The PDK used here is IHP SG13G2 with a modified .lib file: the timing, capacitance and power values were changed, while the .lef, .gds and wire RC files are unchanged. All results below are for the modified .lib, and differ from what the original PDK gives.

### src/rtl/hamming_pkg.sv
// Shared constants and helpers for the (12,8) Hamming encoder/decoder pair.
// Bit i of a codeword holds Hamming position i+1; parity sits at the
// power-of-two positions, data fills the remaining ones in ascending order.
package hamming_pkg;

  localparam int CODE_W = 12;
  localparam int DATA_W = 8;
  localparam int SYN_W  = 4;
  localparam int PAR_W  = 4;

  typedef logic [CODE_W-1:0] code_t;
  typedef logic [DATA_W-1:0] data_t;
  typedef logic [SYN_W-1:0]  syn_t;

  // Zero-based code bit indices of the parity bits p1, p2, p4, p8.
  localparam int PAR_POS [PAR_W] = '{0, 1, 3, 7};

  // Zero-based code bit index carrying data bit d0..d7.
  localparam int DATA_POS [DATA_W] = '{2, 4, 5, 6, 8, 9, 10, 11};

  // Code bits covered by each syndrome bit (s0 checks positions with bit 0 set, etc.).
  localparam code_t SYN_MASK [SYN_W] = '{12'h555, 12'h666, 12'h878, 12'hF80};

  // Highest syndrome that still names a real code position.
  localparam syn_t SYN_MAX_CORR = 4'd12;

  // Outcome of inspecting one syndrome.
  typedef enum logic [1:0] {
    ERR_NONE   = 2'd0,
    ERR_CORR   = 2'd1,
    ERR_UNCORR = 2'd2
  } err_kind_t;

  // Pull the eight message bits out of a codeword.
  function automatic data_t extract_data(input code_t c);
    data_t d;
    for (int i = 0; i < DATA_W; i++) begin
      d[i] = c[DATA_POS[i]];
    end
    return d;
  endfunction

  // Zero means clean, 1..12 points at a fixable bit, 13..15 cannot be located.
  function automatic err_kind_t classify(input syn_t s);
    err_kind_t k;
    if (s == '0) begin
      k = ERR_NONE;
    end else if (s <= SYN_MAX_CORR) begin
      k = ERR_CORR;
    end else begin
      k = ERR_UNCORR;
    end
    return k;
  endfunction

endpackage

### src/rtl/hamming_syndrome.sv
// Purely combinational syndrome generator: each syndrome bit is the parity
// of the code bits it covers.
module hamming_syndrome
  import hamming_pkg::*;
(
  input  logic [CODE_W-1:0] code,
  output logic [SYN_W-1:0]  syn
);

  generate
    for (genvar gi = 0; gi < SYN_W; gi++) begin : g_syn
      assign syn[gi] = ^(code & SYN_MASK[gi]);
    end
  endgenerate

endmodule

### src/rtl/hamming_dec.sv
// Two-stage (12,8) Hamming decoder with single-error correction, an
// uncorrectable-syndrome flag and saturating error-event counters.
// Stage 1 latches the codeword with its syndrome; stage 2 latches the
// corrected data and flags. Double errors that alias to 1..12 are
// miscorrected by design of the code.
module hamming_dec
  import hamming_pkg::*;
#(
  parameter int CNT_W = 8
) (
  input  logic              clk,
  input  logic              rst,
  input  logic [CODE_W-1:0] code_in,
  input  logic              in_valid,
  input  logic              cnt_clr,
  output logic [DATA_W-1:0] data_out,
  output logic              out_valid,
  output logic [SYN_W-1:0]  syndrome,
  output logic              err_corr,
  output logic              err_uncorr,
  output logic [CNT_W-1:0]  corr_cnt,
  output logic [CNT_W-1:0]  uncorr_cnt
);

  // ---------------------------------------------------------------- stage 1
  syn_t  syn_comb;
  code_t s1_code_reg;
  syn_t  s1_syn_reg;
  logic  s1_valid_reg;

  hamming_syndrome u_syndrome (
    .code (code_in),
    .syn  (syn_comb)
  );

  // Stage 1 register: codeword, its syndrome and the valid marker.
  always_ff @(posedge clk) begin
    if (!rst) begin
      s1_code_reg  <= '0;
      s1_syn_reg   <= '0;
      s1_valid_reg <= 1'b0;
    end else begin
      s1_valid_reg <= in_valid;
      if (in_valid) begin
        s1_code_reg <= code_in;
        s1_syn_reg  <= syn_comb;
      end
    end
  end

  // ------------------------------------------------------ correction logic
  err_kind_t s1_kind;
  code_t     flip_mask;

  assign s1_kind = classify(s1_syn_reg);

  // Exactly one bit is flipped, and only when the syndrome names a position.
  generate
    for (genvar gi = 0; gi < CODE_W; gi++) begin : g_flip
      assign flip_mask[gi] = (s1_kind == ERR_CORR) && (s1_syn_reg == syn_t'(gi + 1));
    end
  endgenerate

  // ---------------------------------------------------------------- stage 2
  data_t data_reg, data_next;
  syn_t  syn_reg, syn_next;
  logic  valid_reg, valid_next;
  logic  corr_reg, corr_next;
  logic  uncorr_reg, uncorr_next;

  // Next-state for stage 2: data/syndrome hold when idle, flags only pulse with valid.
  always_comb begin
    data_next   = data_reg;
    syn_next    = syn_reg;
    valid_next  = s1_valid_reg;
    corr_next   = 1'b0;
    uncorr_next = 1'b0;
    if (s1_valid_reg) begin
      data_next   = extract_data(s1_code_reg ^ flip_mask);
      syn_next    = s1_syn_reg;
      corr_next   = (s1_kind == ERR_CORR);
      uncorr_next = (s1_kind == ERR_UNCORR);
    end
  end

  // Stage 2 register: everything the consumer sees.
  always_ff @(posedge clk) begin
    if (!rst) begin
      data_reg   <= '0;
      syn_reg    <= '0;
      valid_reg  <= 1'b0;
      corr_reg   <= 1'b0;
      uncorr_reg <= 1'b0;
    end else begin
      data_reg   <= data_next;
      syn_reg    <= syn_next;
      valid_reg  <= valid_next;
      corr_reg   <= corr_next;
      uncorr_reg <= uncorr_next;
    end
  end

  // ---------------------------------------------------------------- counters
  // Index 0 counts corrected events, index 1 uncorrectable ones. Counting on
  // the stage-2 load edge keeps each count in step with its visible flag.
  logic [1:0]            cnt_evt;
  logic [CNT_W-1:0]      cnt_reg  [2];
  logic [CNT_W-1:0]      cnt_next [2];

  assign cnt_evt = {uncorr_next, corr_next};

  generate
    for (genvar gi = 0; gi < 2; gi++) begin : g_cnt
      // Clear wins over a same-cycle event; otherwise count up and stick at all-ones.
      always_comb begin
        cnt_next[gi] = cnt_reg[gi];
        if (cnt_clr) begin
          cnt_next[gi] = '0;
        end else if (cnt_evt[gi] && !(&cnt_reg[gi])) begin
          cnt_next[gi] = cnt_reg[gi] + CNT_W'(1);
        end
      end

      // Counter register.
      always_ff @(posedge clk) begin
        if (!rst) begin
          cnt_reg[gi] <= '0;
        end else begin
          cnt_reg[gi] <= cnt_next[gi];
        end
      end
    end
  endgenerate

  // ----------------------------------------------------------------- outputs
  assign data_out   = data_reg;
  assign syndrome   = syn_reg;
  assign out_valid  = valid_reg;
  assign err_corr   = corr_reg;
  assign err_uncorr = uncorr_reg;
  assign corr_cnt   = cnt_reg[0];
  assign uncorr_cnt = cnt_reg[1];

endmodule

### config.mk
export PLATFORM = ihp-sg13g2
export DESIGN_NAME = hamming_dec
export DESIGN_NICKNAME = d
export VERILOG_FILES = /design/src/rtl/hamming_pkg.sv /design/src/rtl/hamming_syndrome.sv /design/src/rtl/hamming_dec.sv
export SDC_FILE = /design/constraint.sdc
export NUM_CORES = 1
export LEC_CHECK = 0
export BUFFER_PORTS_ARGS = -buffer_cell sg13g2_buf_2
export CAP_MARGIN = 20
export CORE_MARGIN = 20
export CORE_UTILIZATION = 51
export DETAILED_ROUTE_END_ITERATION = 12
export GPL_ROUTABILITY_DRIVEN = 1
export LIB_FILES = /design/modified/sg13g2_stdcell_typ_1p20V_25C.lib
export PLACE_DENSITY = 0.78
export SLEW_MARGIN = 30
export SYNTH_ARGS = -nofsm -noshare
export SYNTH_HDL_FRONTEND = slang
export SYNTH_SLANG_ARGS = --single-unit
### constraint.sdc
create_clock -name clk -period 1 [get_ports clk]
set_clock_uncertainty 0.05 [all_clocks]
set_input_delay 0.2 -clock clk [delete_from_list [all_inputs] [get_ports clk]]
set_output_delay 0.2 -clock clk [all_outputs]
set_load 0.02 [all_outputs]
### ihp-sg13g2_excerpts/config.mk
# Excerpt of ihp-sg13g2/config.mk
# The design's config.mk overrides what is set with ?=.
export DONT_USE_CELLS += \
sg13g2_lgcp_1 \
sg13g2_sighold \
sg13g2_slgcp_1 \
sg13g2_dfrbp_2
export IO_PLACER_V ?= Metal2
export IO_PLACER_H ?= Metal3
export CORE_MARGIN ?= 17.5
export PLACE_DENSITY ?= 0.65
export MIN_ROUTING_LAYER    ?= Metal2
export MAX_ROUTING_LAYER    ?= Metal5
### ihp-sg13g2_excerpts/tech.lef
# Excerpt of ihp-sg13g2/lef/sg13g2_tech.lef
LAYER Metal2
  TYPE ROUTING ;
  DIRECTION VERTICAL ;
  PITCH 0.48 ;
  WIDTH 0.20 ;
END Metal2
LAYER Metal3
  TYPE ROUTING ;
  DIRECTION HORIZONTAL ;
  PITCH 0.42 ;
  WIDTH 0.20 ;
END Metal3
LAYER Metal4
  TYPE ROUTING ;
  DIRECTION VERTICAL ;
  PITCH 0.48 ;
  WIDTH 0.20 ;
END Metal4
LAYER Metal5
  TYPE ROUTING ;
  DIRECTION HORIZONTAL ;
  PITCH 0.42 ;
  WIDTH 0.20 ;
END Metal5
# Excerpt of ihp-sg13g2/lef/sg13g2_stdcell.lef
SITE CoreSite
  CLASS CORE ;
  SIZE 0.48 BY 3.78 ;
END CoreSite
### ihp-sg13g2_excerpts/setRC.tcl
# Excerpt of ihp-sg13g2/setRC.tcl
# kohm/um and pF/um, for estimates until the routed wires are extracted.
set_layer_rc -layer Metal2 -resistance 2.53519E-03 -capacitance 1.69121E-04
set_layer_rc -layer Metal3 -resistance 1.54329E-03 -capacitance 1.82832E-04
set_layer_rc -layer Metal4 -resistance 6.31424E-04 -capacitance 1.66454E-04
set_layer_rc -layer Metal5 -resistance 6.84051E-04 -capacitance 8.57431E-05
set_wire_rc -signal -resistance 2.07259E-03 -capacitance 1.73072E-04
set_wire_rc -clock -resistance 2.48603E-03 -capacitance 1.44812E-04
### ihp-sg13g2_excerpts/modified/cells.lib
/* Modified .lib (not the original IHP SG13G2 values) */
/* An excerpt, not the whole library; the values are the modified ones that the flow read. It holds,
   for a selection of cell families, the type with the most instances after synthesis (run 1). It
   also covers part of the worst setup path after synthesis (run 1). Some of that path's arcs have
   their delay table, with only the index points near the path's slews and loads. Of an arc's
   conditions, only those that set its delay on the path are kept. Further tables are examples, with
   their first few index points only. Other cells, attributes and tables are omitted. */
/* /design/modified/sg13g2_stdcell_typ_1p20V_25C.lib (modified) */
library (sg13g2_stdcell_typ_1p20V_25C) {
  delay_model : table_lookup;
  capacitive_load_unit (1,pf);
  leakage_power_unit : "1pW";
  time_unit : "1ns";
  voltage_unit : "1V";
  nom_voltage : 1.2;
  power_lut_template (POWER_7x7ds1) {
    variable_1 : input_transition_time;
    variable_2 : total_output_net_capacitance;
  }
  lu_table_template (TIMING_DELAY_7x7ds1) {
    variable_1 : input_net_transition;
    variable_2 : total_output_net_capacitance;
  }
  power_lut_template (passive_POWER_7x1ds1) {
    variable_1 : input_transition_time;
  }
  cell (sg13g2_a21oi_1) {
    area : 9.072;
    cell_leakage_power : 125.925;
    pin (Y) {
      direction : "output";
      function : "!((A1*A2)+B1)";
      max_capacitance : 0.3;
      timing () {
        related_pin : "A1";
        timing_sense : negative_unate;
        timing_type : combinational;
        cell_rise (TIMING_DELAY_7x7ds1) {
          index_1 ("0.0186, 0.0966, 0.174");
          index_2 ("0.001, 0.0234, 0.039");
          values ( \
            "0.0398737, 0.151898, 0.228426", \
            "0.0617506, 0.179488, 0.256376", \
            "0.0737261, 0.202684, 0.280551" \
          );
        }
      }
      internal_power () {
        related_pin : "B1";
        rise_power (POWER_7x7ds1) {
          index_1 ("0.0186, 0.0966, 0.174");
          index_2 ("0.001, 0.0234, 0.039");
          values ( \
            "0.00321898, 0.00386123, 0.00380199", \
            "0.00313366, 0.00350401, 0.00357296", \
            "0.0033547, 0.00339413, 0.00347954" \
          );
        }
      }
    }
    pin (A1) {
      direction : "input";
      capacitance : 0.00322489;
      rise_capacitance : 0.00319493;
      fall_capacitance : 0.00325485;
    }
    pin (A2) {
      direction : "input";
      capacitance : 0.00326295;
      rise_capacitance : 0.00331253;
      fall_capacitance : 0.00321338;
    }
    pin (B1) {
      direction : "input";
      capacitance : 0.00307977;
      rise_capacitance : 0.00315522;
      fall_capacitance : 0.00300434;
    }
  }
  cell (sg13g2_and2_1) {
    area : 9.072;
    cell_leakage_power : 198.158;
    pin (X) {
      direction : "output";
      function : "(A*B)";
      max_capacitance : 0.3;
      timing () {
        related_pin : "A";
        timing_sense : positive_unate;
        timing_type : combinational;
        cell_rise (TIMING_DELAY_7x7ds1) {
          index_1 ("0.0186, 0.0966, 0.174");
          index_2 ("0.001, 0.0234, 0.039");
          values ( \
            "0.0649715, 0.13238, 0.175209", \
            "0.0965175, 0.16488, 0.207635", \
            "0.117219, 0.186391, 0.229367" \
          );
        }
      }
    }
    pin (A) {
      direction : "input";
      capacitance : 0.00300022;
      rise_capacitance : 0.00300236;
      fall_capacitance : 0.00299807;
    }
    pin (B) {
      direction : "input";
      capacitance : 0.00299262;
      rise_capacitance : 0.00305561;
      fall_capacitance : 0.00292963;
    }
  }
  cell (sg13g2_buf_1) {
    area : 7.2576;
    cell_leakage_power : 83.8409;
    pin (X) {
      direction : "output";
      function : "A";
      max_capacitance : 0.3;
      timing () {
        related_pin : "A";
        timing_sense : positive_unate;
        timing_type : combinational;
        cell_rise (TIMING_DELAY_7x7ds1) {
          index_1 ("0.0186, 0.0966, 0.174");
          index_2 ("0.001, 0.0234");
          values ( \
            "0.0417488, 0.0968646", \
            "0.0696984, 0.125352", \
            "0.0871819, 0.143454" \
          );
        }
      }
    }
    pin (A) {
      direction : "input";
      capacitance : 0.00178808;
      rise_capacitance : 0.00181126;
      fall_capacitance : 0.0017649;
    }
  }
  cell (sg13g2_dfrbpq_1) {
    area : 48.9888;
    cell_leakage_power : 479.885;
    pin (Q) {
      direction : "output";
      function : "IQ";
      max_capacitance : 0.3;
      timing () {
        related_pin : "CLK";
        timing_sense : non_unate;
        timing_type : rising_edge;
        cell_rise (TIMING_DELAY_7x7ds1) {
          index_1 ("0.0186, 0.0966");
          index_2 ("0.001, 0.0234, 0.039, 0.0648");
          values ( \
            "0.121923, 0.172814, 0.2066, 0.262659", \
            "0.151229, 0.202568, 0.236445, 0.292224" \
          );
        }
      }
    }
    pin (CLK) {
      direction : "input";
      capacitance : 0.00218805;
      rise_capacitance : 0.00234579;
      fall_capacitance : 0.00200402;
      internal_power () {
        rise_power (passive_POWER_7x1ds1) {
          index_1 ("0.0186, 0.0966, 0.174");
          values ( \
            "0.0152446, 0.0147115, 0.0147479" \
          );
        }
      }
    }
    pin (D) {
      direction : "input";
      capacitance : 0.0011215;
      rise_capacitance : 0.00111353;
      fall_capacitance : 0.00112948;
    }
    pin (RESET_B) {
      direction : "input";
      capacitance : 0.00401846;
      rise_capacitance : 0.00402631;
      fall_capacitance : 0.00401192;
    }
    ff (IQ,IQN) {
      clear : "RESET_B'";
      clocked_on : "CLK";
      next_state : "D";
    }
  }
  cell (sg13g2_inv_1) {
    area : 5.4432;
    cell_leakage_power : 78.754;
    pin (Y) {
      direction : "output";
      function : "!(A)";
      max_capacitance : 0.3;
      timing () {
        related_pin : "A";
        timing_sense : negative_unate;
        timing_type : combinational;
        cell_rise (TIMING_DELAY_7x7ds1) {
          index_1 ("0.0186, 0.0966, 0.174");
          index_2 ("0.001, 0.0234, 0.039");
          values ( \
            "0.0269398, 0.111215, 0.167859", \
            "0.0521818, 0.166866, 0.225768", \
            "0.0647917, 0.210949, 0.27672" \
          );
        }
      }
    }
    pin (A) {
      direction : "input";
      capacitance : 0.00332624;
      rise_capacitance : 0.00338627;
      fall_capacitance : 0.00326622;
    }
  }
  cell (sg13g2_mux2_1) {
    area : 18.144;
    cell_leakage_power : 298.07;
    pin (X) {
      direction : "output";
      function : "(!S*A0)+(S*A1)";
      max_capacitance : 0.3;
      timing () {
        related_pin : "S";
        timing_sense : negative_unate;
        timing_type : combinational;
        when : "(A0 * !A1)";
        cell_fall (TIMING_DELAY_7x7ds1) {
          index_1 ("0.0186, 0.0966, 0.174");
          index_2 ("0.001, 0.0234");
          values ( \
            "0.137221, 0.202637", \
            "0.170272, 0.235617", \
            "0.191333, 0.256561" \
          );
        }
      }
    }
    pin (A0) {
      direction : "input";
      capacitance : 0.00280836;
      rise_capacitance : 0.00285124;
      fall_capacitance : 0.00276546;
    }
    pin (A1) {
      direction : "input";
      capacitance : 0.00291346;
      rise_capacitance : 0.00295617;
      fall_capacitance : 0.00287074;
    }
    pin (S) {
      direction : "input";
      capacitance : 0.00510081;
      rise_capacitance : 0.00514756;
      fall_capacitance : 0.00505407;
    }
  }
  cell (sg13g2_nand2_1) {
    area : 7.2576;
    cell_leakage_power : 63.3716;
    pin (Y) {
      direction : "output";
      function : "!(A*B)";
      max_capacitance : 0.3;
    }
    pin (A) {
      direction : "input";
      capacitance : 0.00305909;
      rise_capacitance : 0.0031033;
      fall_capacitance : 0.00301487;
    }
    pin (B) {
      direction : "input";
      capacitance : 0.00315681;
      rise_capacitance : 0.00328179;
      fall_capacitance : 0.00303181;
    }
  }
  cell (sg13g2_nand4_1) {
    area : 10.8864;
    pin (Y) {
      direction : "output";
      function : "!(A*B*C*D)";
      max_capacitance : 0.3;
      timing () {
        related_pin : "B";
        timing_sense : negative_unate;
        timing_type : combinational;
        cell_fall (TIMING_DELAY_7x7ds1) {
          index_1 ("0.0186, 0.0966, 0.174, 0.3294");
          index_2 ("0.001, 0.0234, 0.039");
          values ( \
            "0.0719354, 0.25169, 0.375247", \
            "0.0980755, 0.284037, 0.408201", \
            "0.116691, 0.314711, 0.439787", \
            "0.14359, 0.370496, 0.500793" \
          );
        }
      }
      timing () {
        related_pin : "D";
        timing_sense : negative_unate;
        timing_type : combinational;
        cell_rise (TIMING_DELAY_7x7ds1) {
          index_1 ("0.0186, 0.0966");
          index_2 ("0.001, 0.0234");
          values ( \
            "0.0345186, 0.101117", \
            "0.0682543, 0.145397" \
          );
        }
      }
    }
    pin (A) {
      direction : "input";
      capacitance : 0.00304329;
      rise_capacitance : 0.00307662;
      fall_capacitance : 0.00300995;
    }
    pin (B) {
      direction : "input";
      capacitance : 0.00319096;
      rise_capacitance : 0.0032934;
      fall_capacitance : 0.00308851;
    }
    pin (C) {
      direction : "input";
      capacitance : 0.00321081;
      rise_capacitance : 0.00332673;
      fall_capacitance : 0.0030949;
    }
    pin (D) {
      direction : "input";
      capacitance : 0.0031793;
      rise_capacitance : 0.00330855;
      fall_capacitance : 0.00305007;
    }
  }
  cell (sg13g2_nor3_1) {
    area : 9.072;
    cell_leakage_power : 88.4282;
    pin (Y) {
      direction : "output";
      function : "!(A+B+C)";
      max_capacitance : 0.3;
      timing () {
        related_pin : "A";
        timing_sense : negative_unate;
        timing_type : combinational;
        cell_rise (TIMING_DELAY_7x7ds1) {
          index_1 ("0.0186, 0.0966, 0.174");
          index_2 ("0.001, 0.0234");
          values ( \
            "0.0683223, 0.245286", \
            "0.0910826, 0.269656", \
            "0.104905, 0.288968" \
          );
        }
      }
      internal_power () {
        related_pin : "C";
        rise_power (POWER_7x7ds1) {
          index_1 ("0.0186, 0.0966");
          index_2 ("0.001, 0.0234, 0.039");
          values ( \
            "0.00604245, 0.00670712, 0.00669403", \
            "0.00576785, 0.00627073, 0.00630141" \
          );
        }
      }
    }
    pin (A) {
      direction : "input";
      capacitance : 0.00316153;
      rise_capacitance : 0.00311864;
      fall_capacitance : 0.00320441;
    }
    pin (B) {
      direction : "input";
      capacitance : 0.00317337;
      rise_capacitance : 0.00316328;
      fall_capacitance : 0.00318347;
    }
    pin (C) {
      direction : "input";
      capacitance : 0.0030437;
      rise_capacitance : 0.00312499;
      fall_capacitance : 0.00296241;
    }
  }
  cell (sg13g2_o21ai_1) {
    area : 9.072;
    cell_leakage_power : 94.98;
    pin (Y) {
      direction : "output";
      function : "!((A1+A2)*B1)";
      max_capacitance : 0.3;
      timing () {
        related_pin : "A1";
        timing_sense : negative_unate;
        timing_type : combinational;
        cell_rise (TIMING_DELAY_7x7ds1) {
          index_1 ("0.0186, 0.0966, 0.174");
          index_2 ("0.001, 0.0234, 0.039");
          values ( \
            "0.0721888, 0.241517, 0.357463", \
            "0.102976, 0.276515, 0.392766", \
            "0.122995, 0.306466, 0.423143" \
          );
        }
      }
    }
    pin (A1) {
      direction : "input";
      capacitance : 0.0030344;
      rise_capacitance : 0.00311776;
      fall_capacitance : 0.00295103;
    }
    pin (A2) {
      direction : "input";
      capacitance : 0.00300654;
      rise_capacitance : 0.00317479;
      fall_capacitance : 0.00283829;
    }
    pin (B1) {
      direction : "input";
      capacitance : 0.00288867;
      rise_capacitance : 0.00296966;
      fall_capacitance : 0.00280768;
    }
  }
  cell (sg13g2_or3_1) {
    area : 12.7008;
    cell_leakage_power : 168.254;
    pin (X) {
      direction : "output";
      function : "(A+B+C)";
      max_capacitance : 0.3;
      timing () {
        related_pin : "B";
        timing_sense : positive_unate;
        timing_type : combinational;
        cell_fall (TIMING_DELAY_7x7ds1) {
          index_1 ("0.174, 0.3294");
          index_2 ("0.001, 0.0234");
          values ( \
            "0.248037, 0.355608", \
            "0.292804, 0.405034" \
          );
        }
      }
    }
    pin (A) {
      direction : "input";
      capacitance : 0.00236075;
      rise_capacitance : 0.00237038;
      fall_capacitance : 0.00235113;
    }
    pin (B) {
      direction : "input";
      capacitance : 0.00230014;
      rise_capacitance : 0.00233359;
      fall_capacitance : 0.0022667;
    }
    pin (C) {
      direction : "input";
      capacitance : 0.0021868;
      rise_capacitance : 0.00227444;
      fall_capacitance : 0.00209917;
    }
  }
  cell (sg13g2_tiehi) {
    area : 7.2576;
    cell_leakage_power : 40.6463;
    pin (L_HI) {
      direction : "output";
      function : "1";
    }
  }
  cell (sg13g2_xnor2_1) {
    area : 14.5152;
    cell_leakage_power : 198.662;
    pin (Y) {
      direction : "output";
      function : "!(A^B)";
      max_capacitance : 0.3;
      timing () {
        related_pin : "A";
        timing_sense : non_unate;
        timing_type : combinational;
        cell_rise (TIMING_DELAY_7x7ds1) {
          index_1 ("0.0186, 0.0966, 0.174");
          index_2 ("0.001, 0.0234, 0.039");
          values ( \
            "0.0435169, 0.149132, 0.221078", \
            "0.0655502, 0.174866, 0.247103", \
            "0.0792378, 0.197094, 0.269954" \
          );
        }
      }
    }
    pin (A) {
      direction : "input";
      capacitance : 0.00511583;
      rise_capacitance : 0.00514603;
      fall_capacitance : 0.00508563;
    }
    pin (B) {
      direction : "input";
      capacitance : 0.00463036;
      rise_capacitance : 0.00464975;
      fall_capacitance : 0.00461098;
    }
  }
}
# results with the modified .lib
### The excerpt's cells in the synthesized netlist (run 1)

Instances and area:

| cell | number | area of all instances (um^2) |
|---|---|---|
| dfrbpq_1 | 44 | 2155.5 |
| a21oi_1 | 32 | 290.3 |
| nor3_1 | 31 | 281.2 |
| nand2_1 | 20 | 145.2 |
| inv_1 | 16 | 87.1 |
| xnor2_1 | 12 | 174.2 |
| and2_1 | 9 | 81.6 |
| buf_1 | 8 | 58.1 |
| mux2_1 | 6 | 108.9 |
| o21ai_1 | 6 | 54.4 |
| nand4_1 | 4 | 43.5 |
| or3_1 | 1 | 12.7 |
| tiehi | 1 | 7.3 |
| types not in the excerpt (15) | 80 | 811.0 |
| total | 270 | 4311.0 |

### Slew, load and delay along the worst setup path after synthesis (run 1)

OpenSTA, ideal clock, no wires.

| start of the path | value |
|---|---|
| path kind | register -> register |
| clock arrival at the launching flip-flop | 0.0000 ns |

Arc by arc:

| cell | timing arc | edge in and out | input transition (ns) | load (pF) | cell delay (ns) |
|---|---|---|---|---|---|
| dfrbpq_1 | CLK->Q | rise->rise | 0.0000 | 0.0360 | 0.1931 |
| nand4_1 | B->Y | rise->fall | 0.1200 | 0.0140 | 0.2140 |
| or3_1 | B->X | fall->fall | 0.1975 | 0.0091 | 0.2941 |
| nand4_1 | D->Y | fall->rise | 0.0769 | 0.0052 | 0.0735 |
| mux2_1 | S->X | rise->fall | 0.0562 | 0.0011 | 0.1535 |

| at the end point | value |
|---|---|
| arrival time | 0.9282 ns |
| required time | 0.8554 ns |
| setup slack | -0.0728 ns |

# results with the modified .lib
==> run_results.csv, run 1 <==
group,metric,value,unit
critical_path,required,1.03,ns
global_routing,grt_use_metal2,0.156,
critical_path,crit_start,"cnt_reg[1][1]$_SDFFE_PP0P_",
global_routing,gr-usage-all-layers,0.0635,
power_and_ir_drop,internal_power,4.29,mW
global_routing,grt_pass1_wl,12800,microns
drt,wl_per_cell,19.5,microns
place,io_buffers,46,
power_and_ir_drop,power.leakage,143,nW
clock_network,ctsHtreeMaxLevel,3,
power_and_ir_drop,pwr_density_cell,906,nW/um^2
clock_network,cts-buffers-inserted,9,
global_routing,use_metal3,0.105,
cells_and_area,syn2layout_area_growth,24.5,%
die,die_area,17400,sq um
synthesis,yosysSeqAreaShare,0.500,
power_and_ir_drop,clkPwrFrac,0.205,
synthesis,synth_cell_types,28,
timing,drv_fanout,0,
global_routing,grt_max_degree,9,
critical_path,critPathMaxStageDelay,0.29,ns
critical_path,cp-start-kind,"flop",
timing,setup_viol,0,
synthesis,synthFlopType,"dfrbpq_1",
synthesis,ys_seq_elements,44,
flow_run,max-cap-violations,0,
timing,finalHoldViolCount,0,
drt,num_vias,2129,
clock_network,clk_path_buf_depth,2,
critical_path,crit_path_cell_trace,"nand4_1 > or3_1 > nand3_1 > mux2_1",
drt,drt_first_iter_violations,140,
drt,finalWirelength,7780,microns
clock_network,clock_sinks,44,
timing,slew_headroom,0.917,
die,core-area,7970,sq um
cells_and_area,num_antenna_cells,0,
power_and_ir_drop,p_sw,572,uW
timing,worst_slew_pin_slew,0.209,ns
cells_and_area,largest_reg_flops,16,
outcome,status,"finished clean",
critical_path,slowest_stage,"or3_1",
power_and_ir_drop,p_sw_frac,0.118,
global_routing,use_metal4,0,
clock_network,path_clk_slew,0.03,ns
clock_network,cts_tree,"done",
cells_and_area,drive_gt1_frac,0.168,
clock_network,cts_hold_buf,0,
place,place.gp.congestion,0.515,
die,start_util,0.541,
synthesis,synth_area,4310,sq um
synthesis,synth.yosys.warnings,1,
die,std_cell_rows,23,
place,post-dp-hpwl,6270,microns
global_routing,grt_pass1_vias,2187,
drt,vias_per_cell,5.35,
critical_path,end_kind,"flop",
timing,fmax,1040,MHz
global_routing,grt.overflow.total,0,
place,dp.cells,375,
cells_and_area,post-route-util,0.673,
die,nWellTaps,0,
die,fp.dieH,132,microns
drt,drcViolationCount,0,
cells_and_area,layout.cells.non_filler,398,
hold_path,hp-class,"in -> reg",
timing,finalMaxSlewViolations,0,
critical_path,cp_max_fo,5,
synthesis,syn_inst,270,
cells_and_area,num-nets-final,409,
die,pin_count,47,
global_routing,antenna_found_initial,0,
power_and_ir_drop,finalPower,4.86,mW
drt,ant_nets,0,
critical_path,r2r_slack,0.04,ns
clock_network,insertion_delay,0.17,ns
power_and_ir_drop,seqPwrFrac,0.705,
hold_path,min_from,"code_in[4]",
die,die_w,132,microns
drt,drtPass1Iterations,4,
power_and_ir_drop,p_comb_frac,0.090,
critical_path,rr_startpoint,"cnt_reg[1][1]$_SDFFE_PP0P_",
clock_network,cts_root_buffer,"buf_4",
clock_network,cts_resized,0,
critical_path,critPathArrivalTime,1.00,ns
global_routing,globalRoute.busiestLayer,"Metal2",
timing,grt_setup_unrepaired,"true",
synthesis,synth.avg_cell_area,16.0,sq um
timing,fin_crit_sh,0.965,
power_and_ir_drop,ir_drop,20600,uV
critical_path,critPathKind,"reg -> reg",
timing,post-route-min-period,0.965,ns
## through the flow
stage / setup TNS [ns] / setup slack [ns] / instance area [sq um] / hold WS [ns]
floorplan: -0.0114 / -0.00907 / 4630 / 0.181
global placement: 0 / 0.0507 / 5130 / 0.180
detailed placement: 0 / 0.000153 / 5130 / 0.187
CTS: 0 / 0.0339 / 5330 / 0.131
global route: -0.0440 / -0.0157 / 5370 / 0.124
finish: 0 / 0.0354 / 5370 / 0.136
## cells by family after synthesis
logic type	count (synthesis)	synth area share
other	1	0.00168
buffers and inverters	31	0.0551
and+or+nand+nor	132	0.278
muxes	6	0.0253
AOI/OAI and AO/OA	42	0.0930
xor gates and xnor gates	14	0.0471
DFF	44	0.500
## cell type report
class / instances / area [sq um]
tie: 44 / 319
multi-input combinational: 194 / 1910
clock buffer: 16 / 189
timing repair buffer: 84 / 699
fill: 414 / 2600
sequential: 44 / 2160
inverter: 16 / 87.1
## cell usage in the layout (no fill, tap or decap)
cell,n
xnor2_1,12
nor3_1,31
or2_1,1
dfrbpq_1,40
buf_1,38
nand2_1,20
buf_2,53
a221oi_1,3
buf_4,9
tiehi,44
mux2_1,6
and3_1,6
and2_1,9
nand3_1,10
nand4_1,4
nor2_1,20
nand3b_1,1
a21o_1,1
inv_1,16
and4_1,4
or3_1,1
nor2b_1,5
dfrbpq_2,4
nand2b_1,18
xor2_1,2
nor4_2,1
a21oi_1,32
o21ai_1,6
nor4_1,1
## cells in the mapped netlist (3+ instances only)
master    count  area share
nand3_1      10       0.021
xnor2_1      12       0.040
and3_1        6       0.018
nand2b_1     18       0.038
a21oi_1      32       0.067
inv_1        16       0.020
nand2_1      20       0.034
dfrbpq_1     44        0.50
nor2b_1       5       0.011
buf_1         8       0.013
a221oi_1      3       0.010
and4_1        4       0.013
o21ai_1       6       0.013
nand4_1       4       0.010
mux2_1        6       0.025
nor2_1       20       0.034
nor3_1       31       0.065
and2_1        9       0.019
buf_2         5       0.011
## path summary, 6_finish.rpt
path,end,cells past startpoint
setup reg to reg,cnt_reg[1][1]$_SDFFE_PP0P_,4
setup / recovery,cnt_reg[1][1]$_SDFFE_PP0P_,4
hold / removal,s1_code_reg[4]$_SDFFE_PN0P_,3
hold reg to reg,cnt_reg[0][3]$_SDFFE_PP0P_,2
## routing by layer
metal | wire, microns | vias to the layer above
Metal3 | 3570 | 35
Metal2 | 4030 | 934
Metal1 | - | 1160
Metal5 | 0 | -
Metal4 | 178 | 0
## power by group through the flow
stage	registers [mW]	logic, mW	clock network [mW]
finish	3.43	0.439	0.995
floorplan	3.47	0.319	0
detailed placement	3.46	0.430	0
global placement	3.46	0.423	0
CTS	3.43	0.431	1.02
global route	3.43	0.483	1.08
## worst max-delay path: cells and delay by family, from the launching register on
kind | cells | cell delay [ns]
muxes | 1 | 0.16
DFF | 1 | 0.16
and+or+nand+nor | 3 | 0.51
## repair_timing
action | CTS | global route
endpoints found under the setup margin | 1 | 5
setup buffers | 2 | 5
pin swaps | 1 | 5
No activity file was read; power rests on OpenSTA's default activity.
==> run 2: changes to the inputs <==
--- a/config.mk
+++ b/config.mk
@@ -16,4 +16,5 @@
 export SLEW_MARGIN = 30
 export SYNTH_ARGS = -nofsm -noshare
 export SYNTH_HDL_FRONTEND = slang
+export SYNTH_HIERARCHICAL = 1
 export SYNTH_SLANG_ARGS = --single-unit
# results with the modified .lib
==> run 2 against run 1 <==
Net effect: total power decreased by 0.29%; via count shrank 4.2%; maximum frequency hardly changed; worst setup slack lost 0.00056 ns; die area is 0.55% higher.
==> run_results.csv, run 2 <==
group,metric,value,unit
synthesis,synthFlopType,"dfrbpq_1",
global_routing,antenna_found_initial,0,
drt,wl_metal2,3970,microns
timing,worst_slew_pin_slew,0.232,ns
clock_network,path_clk_slew,0.03,ns
global_routing,grt_max_degree,9,
drt,drcViolationCount,0,
place,io_buffers,46,
timing,finalMaxSlewViolations,0,
timing,fin_crit_sh,0.965,
clock_network,cts_tree,"done",
synthesis,synth_cell_types,30,
drt,ant_nets,0,
die,fp.dieH,132,microns
drt,wl_metal4,210,microns
place,place.gp.congestion,0.549,
drt,wl_metal3,3400,microns
place,dp.cells,372,
timing,post-route-min-period,0.965,ns
timing,drv_fanout,0,
die,die_w,132,microns
die,die_area,17500,sq um
drt,num_vias,2039,
cells_and_area,layout.cells.non_filler,389,
critical_path,critPathMaxStageDelay,0.16,ns
synthesis,syn_inst,272,
critical_path,crit_start,"s1_syn_reg[0]$_SDFFE_PN0P_",
synthesis,ys_seq_elements,44,
synthesis,synth_area,4350,sq um
synthesis,synth.yosys.warnings,4,
hold_path,hp-class,"in -> reg",
clock_network,cts_hold_buf,0,
cells_and_area,largest_reg_flops,16,
die,start_util,0.545,
timing,grt_setup_unrepaired,"false",
outcome,status,"finished clean",
critical_path,rr_startpoint,"s1_syn_reg[0]$_SDFFE_PN0P_",
clock_network,cts-buffers-inserted,9,
timing,setup_viol,0,
die,core-area,7970,sq um
global_routing,grt_pass1_vias,2106,
cells_and_area,syn2layout_area_growth,22.0,%
timing,finalWorstSetupSlack,0.0348,ns
synthesis,netlist_top_cells_area,"dfrbpq_1 (50%), a21oi_1 (7.7%), nor3_1 (6.5%)",
drt,wl_per_cell,19.5,microns
drt,vias_per_cell,5.24,
die,pin_count,47,
place,dp_slack,-0.0147,ns
critical_path,cp_max_fo,8,
critical_path,critPathKind,"reg -> reg",
place,post-dp-hpwl,6010,microns
timing,slew_headroom,0.907,
global_routing,grt.overflow.total,0,
cells_and_area,drive_gt1_frac,0.177,
critical_path,required,1.03,ns
critical_path,crit_path_cell_trace,"or2_1 > a221oi_1 > buf_4 > buf_2 > and4_1 > nor3_1",
clock_network,insertion_delay,0.18,ns
critical_path,r2r_slack,0.03,ns
synthesis,yosys.area.top_type,"dfrbpq_1",
global_routing,grt_pass1_wl,12200,microns
flow_run,max-cap-violations,0,
drt,drtPass1Iterations,4,
critical_path,crit_family,"simple AND/OR/NAND/NOR gates",
cells_and_area,layout_common_cells,"buf_2 (53), tiehi (44), dfrbpq_1 (42)",
timing,finalHoldViolCount,0,
cells_and_area,num-nets-final,403,
synthesis,synth.avg_cell_area,16.0,sq um
synthesis,yosysSeqAreaShare,0.496,
timing,totalNegativeSetupSlack,0,ns
clock_network,clock_sinks,44,
synthesis,netlist.area_leader.share,0.496,
clock_network,clk_path_buf_depth,2,
power_and_ir_drop,ir_drop,7160,uV
power_and_ir_drop,power.leakage,146,nW
cells_and_area,final_common_cell,"buf_2",
global_routing,gr-usage-all-layers,0.0625,
critical_path,end_kind,"flop",
drt,finalWirelength,7580,microns
cells_and_area,num_antenna_cells,0,
critical_path,cp-start-kind,"flop",
synthesis,synthTopCellsByCount,"dfrbpq_1 (44), a21oi_1 (37), nor3_1 (31)",
critical_path,critPathArrivalTime,1.00,ns
clock_network,cts_root_buffer,"buf_4",
die,nWellTaps,0,
critical_path,slowest_stage,"or2_1",
synthesis,synth_most_common_cell,"dfrbpq_1",
critical_path,critPathBufInv,2,
timing,fmax,1040,MHz
clock_network,ctsHtreeMaxLevel,3,
drt,drt_first_iter_violations,102,
die,std_cell_rows,23,
power_and_ir_drop,pwr_density_cell,915,nW/um^2
hold_path,min_from,"code_in[4]",
## run 2: changes by cell type after synthesis, sizes merged, moves of 4 or more
cell / delta
nand2: +6
a21oi: +5
mux2: -4
nand3: -4
o21ai: -4
## run 2: cell type report
type / count / area, sq um
Clock buffer: 13 / 167
Tie cell: 44 / 319
Timing Repair Buffer: 77 / 671
Multi-Input combinational cell: 194 / 1890
Sequential cell: 44 / 2160
Inverter: 17 / 92.5
Fill cell: 411 / 2670
## run 2: final timing paths
check | cells after the start | to
setup / recovery | 6 | cnt_reg[0][6]$_SDFFE_PP0P_
hold / removal | 3 | s1_code_reg[4]$_SDFFE_PN0P_
setup reg to reg | 6 | cnt_reg[0][6]$_SDFFE_PP0P_
hold reg to reg | 2 | syndrome[0]$_SDFFE_PN0P_
## run 2: timing repair
action / 4_1_cts / 5_1_grt
setup endpoints to repair: 2 / 8
resized for setup: 1 / 5
setup buffers: 1 / 3
pin swaps: 1 / 2
## run 2: tightest hold or removal path, cell delays in order
cell	delay, ns
buf_2	0.05
nand2_1	0.04
a21oi_1	0.04
## run 2: layer usage
layer,global-route usage,share of wire,up-vias
Metal1,-,-,1136
Metal4,0.00135,0.028,0
Metal5,0,0,-
Metal2,0.156,0.52,865
Metal3,0.0995,0.45,38
## run 2: where the power goes
part	switching [mW]	total, mW	internal, mW
clock	0.332	0.942	0.609
sequential	0.0289	3.43	3.40
combinational	0.219	0.473	0.254
## run 2: cells by family after synthesis
logic type | Yosys count | share of synthesized area
flops | 44 | 0.496
xor+xnor | 16 | 0.0534
buf+inv | 33 | 0.0672
mux | 2 | 0.00835
simple gates | 133 | 0.279
other cells | 1 | 0.00167
compound gates | 43 | 0.0944
## run 2: stage by stage
stage               total power, mW  cell area (sq um)  hold slack (ns)  utilization
global placement               3.90               5080            0.186        0.637
CTS                            4.86               5260            0.118        0.660
finish                         4.85               5300            0.131        0.665
global route                   4.99               5300            0.114        0.665
floorplan                      3.82               4660            0.181            -
detailed placement             3.91               5080            0.187        0.637
==> run 3: changes to the inputs <==
--- a/config.mk
+++ b/config.mk
@@ -7,7 +7,7 @@
 export LEC_CHECK = 0
 export BUFFER_PORTS_ARGS = -buffer_cell sg13g2_buf_2
 export CAP_MARGIN = 20
-export CORE_MARGIN = 20
+export CORE_MARGIN = 25
 export CORE_UTILIZATION = 51
 export DETAILED_ROUTE_END_ITERATION = 12
 export GPL_ROUTABILITY_DRIVEN = 1
# results with the modified .lib
==> run 3 against run 2 <==
Net effect: die area rose by 16%; sequential cell count is the same; combinational power shrank 3%; total power decreased by 0.23%; sequential share of layout area rose by 0.11 points; sequential power hardly changed; maximum frequency up 1.5%; via count is 1.4% higher.
==> run_results.csv, run 3 (synthesis results as in run 2) <==
group,metric,value,unit
outcome,status,"finished clean",
cells_and_area,final_area,5280,sq um
cells_and_area,num-nets-final,404,
drt,wl_metal4,96,microns
clock_network,clk_path_buf_depth,2,
clock_network,cts-buffers-inserted,9,
global_routing,grt_pass1_vias,2068,
timing,fmax,1050,MHz
place,post_dp_cell_area,5090,sq um
die,fp.dieH,142,microns
die,pin_count,47,
critical_path,end_kind,"flop",
cells_and_area,layout_common_cells,"buf_2 (53), tiehi (44), dfrbpq_1 (43)",
clock_network,cts_tree,"done",
drt,drtPass1Iterations,4,
flow_run,max-cap-violations,0,
cells_and_area,layout.cells.non_filler,390,
die,std_cell_rows,24,
global_routing,grt_pass1_wl,12400,microns
global_routing,gr-usage-all-layers,0.0545,
timing,slew_headroom,0.907,
timing,finalWorstSetupSlack,0.0488,ns
power_and_ir_drop,power.leakage,159,nW
cells_and_area,num_antenna_cells,0,
power_and_ir_drop,pwr_density_cell,916,nW/um^2
clock_network,ctsHtreeMaxLevel,3,
hold_path,holdPathEnd,"s1_code_reg[8]$_SDFFE_PN0P_",
timing,setup_viol,0,
die,core-area,8320,sq um
drt,wl_metal3,3570,microns
clock_network,path_clk_slew,0.04,ns
place,dp.cells,374,
timing,finalMaxSlewViolations,0,
place,place.gp.congestion,0.531,
place,dp_slack,0.0117,ns
timing,worst_slew_pin_slew,0.232,ns
die,die_area,20300,sq um
drt,num_vias,2068,
timing,whs,0.130,ns
critical_path,required,1.03,ns
cells_and_area,largest_reg_flops,16,
die,die_w,142,microns
timing,post-route-min-period,0.951,ns
clock_network,cts_hold_buf,0,
drt,drcViolationCount,0,
cells_and_area,final_common_cell,"buf_2",
critical_path,rr_startpoint,"s1_syn_reg[0]$_SDFFE_PN0P_",
drt,top_layer_used,"Metal4",
global_routing,grt.overflow.total,0,
hold_path,whs_path_depth,3,
drt,wl_per_cell,19.7,microns
critical_path,r2r_slack,0.05,ns
drt,vias_per_cell,5.30,
hold_path,min_from,"code_in[8]",
drt,finalWirelength,7690,microns
drt,wl_metal2,4020,microns
global_routing,antenna_found_initial,0,
critical_path,reg2reg_to,"cnt_reg[0][6]$_SDFFE_PP0P_",
drt,ant_nets,0,
critical_path,critPathKind,"reg -> reg",
die,nWellTaps,0,
global_routing,grt_max_degree,9,
die,start_util,0.522,
place,post-dp-hpwl,6170,microns
cells_and_area,syn2layout_area_growth,21.5,%
timing,grt_setup_unrepaired,"true",
critical_path,r2r_cells,6,
power_and_ir_drop,ir_drop,5740,uV
clock_network,insertion_delay,0.18,ns
timing,fin_crit_sh,0.951,
cells_and_area,drive_gt1_frac,0.169,
critical_path,cp_max_fo,4,
timing,drv_fanout,0,
drt,drt_first_iter_violations,137,
clock_network,clock_sinks,44,
hold_path,hp-class,"in -> reg",
clock_network,cts_root_buffer,"buf_4",
critical_path,critPathArrivalTime,0.98,ns
timing,finalHoldViolCount,0,
place,io_buffers,46,
critical_path,cp-start-kind,"flop",
## run 3: cell types whose count changed in the layout (fill, tap and decap cells not counted)
cell	change
dfrbpq_2	-1
buf_4	-1
buf_1	+3
buf_8	-1
dfrbpq_1	+1
## run 3: stage by stage
stage,setup TNS (ns),utilization,power (mW)
2_1_floorplan,0,-,3.82
3_3_place_gp,0,0.612,3.90
3_5_place_dp,0,0.612,3.91
4_1_cts,0,0.632,4.86
5_1_grt,-0.0433,0.635,4.99
6_report,0,0.635,4.84
## run 3: where the power goes
group | internal, mW | switching, mW
clock network | 0.610 | 0.338
logic | 0.243 | 0.218
registers | 3.40 | 0.0267
total | 4.25 | 0.582
## run 3: final cells by class
type / count / area, sq um
Fill cell: 451 / 3040
Sequential cell: 44 / 2160
Multi-Input combinational cell: 194 / 1890
Timing Repair Buffer: 78 / 655
Tie cell: 44 / 319
Clock buffer: 13 / 167
Inverter: 17 / 92.5
## run 3: worst max-delay path, stage by stage, from the launching register on
cell and delay, ns:
dfrbpq_2 0.15, or2_1 0.15, a221oi_1 0.16, buf_2 0.10
buf_2 0.07, and4_1 0.15, nor3_1 0.03
## run 3: repair_timing
item	CTS	global route
setup endpoints to repair	0	5
resized for setup	0	1
setup buffers	0	3
## run 3: worst max path at each step
stage / start / to / slack [ns] / cells past startpoint
floorplan: cnt_reg[1][2]$_SDFFE_PP0P_ / cnt_reg[1][1]$_SDFFE_PP0P_ / 0.05 / 4
global placement: s1_syn_reg[0]$_SDFFE_PN0P_ / cnt_reg[0][2]$_SDFFE_PP0P_ / 0.07 / 5
detailed placement: s1_syn_reg[0]$_SDFFE_PN0P_ / cnt_reg[0][5]$_SDFFE_PP0P_ / 0.01 / 5
CTS: s1_syn_reg[0]$_SDFFE_PN0P_ / cnt_reg[0][5]$_SDFFE_PP0P_ / 0.004 / 5
global route: s1_syn_reg[0]$_SDFFE_PN0P_ / cnt_reg[0][6]$_SDFFE_PP0P_ / -0.02 / 6
finish: s1_syn_reg[0]$_SDFFE_PN0P_ / cnt_reg[0][6]$_SDFFE_PP0P_ / 0.05 / 6
## run 3: metal layers
| metal | track usage | up-vias |
|---|---|---|
| Metal1 | - | 1139 |
| Metal2 | 0.135 | 896 |
| Metal3 | 0.0882 | 33 |
| Metal4 | 0 | 0 |
| Metal5 | 0 | - |
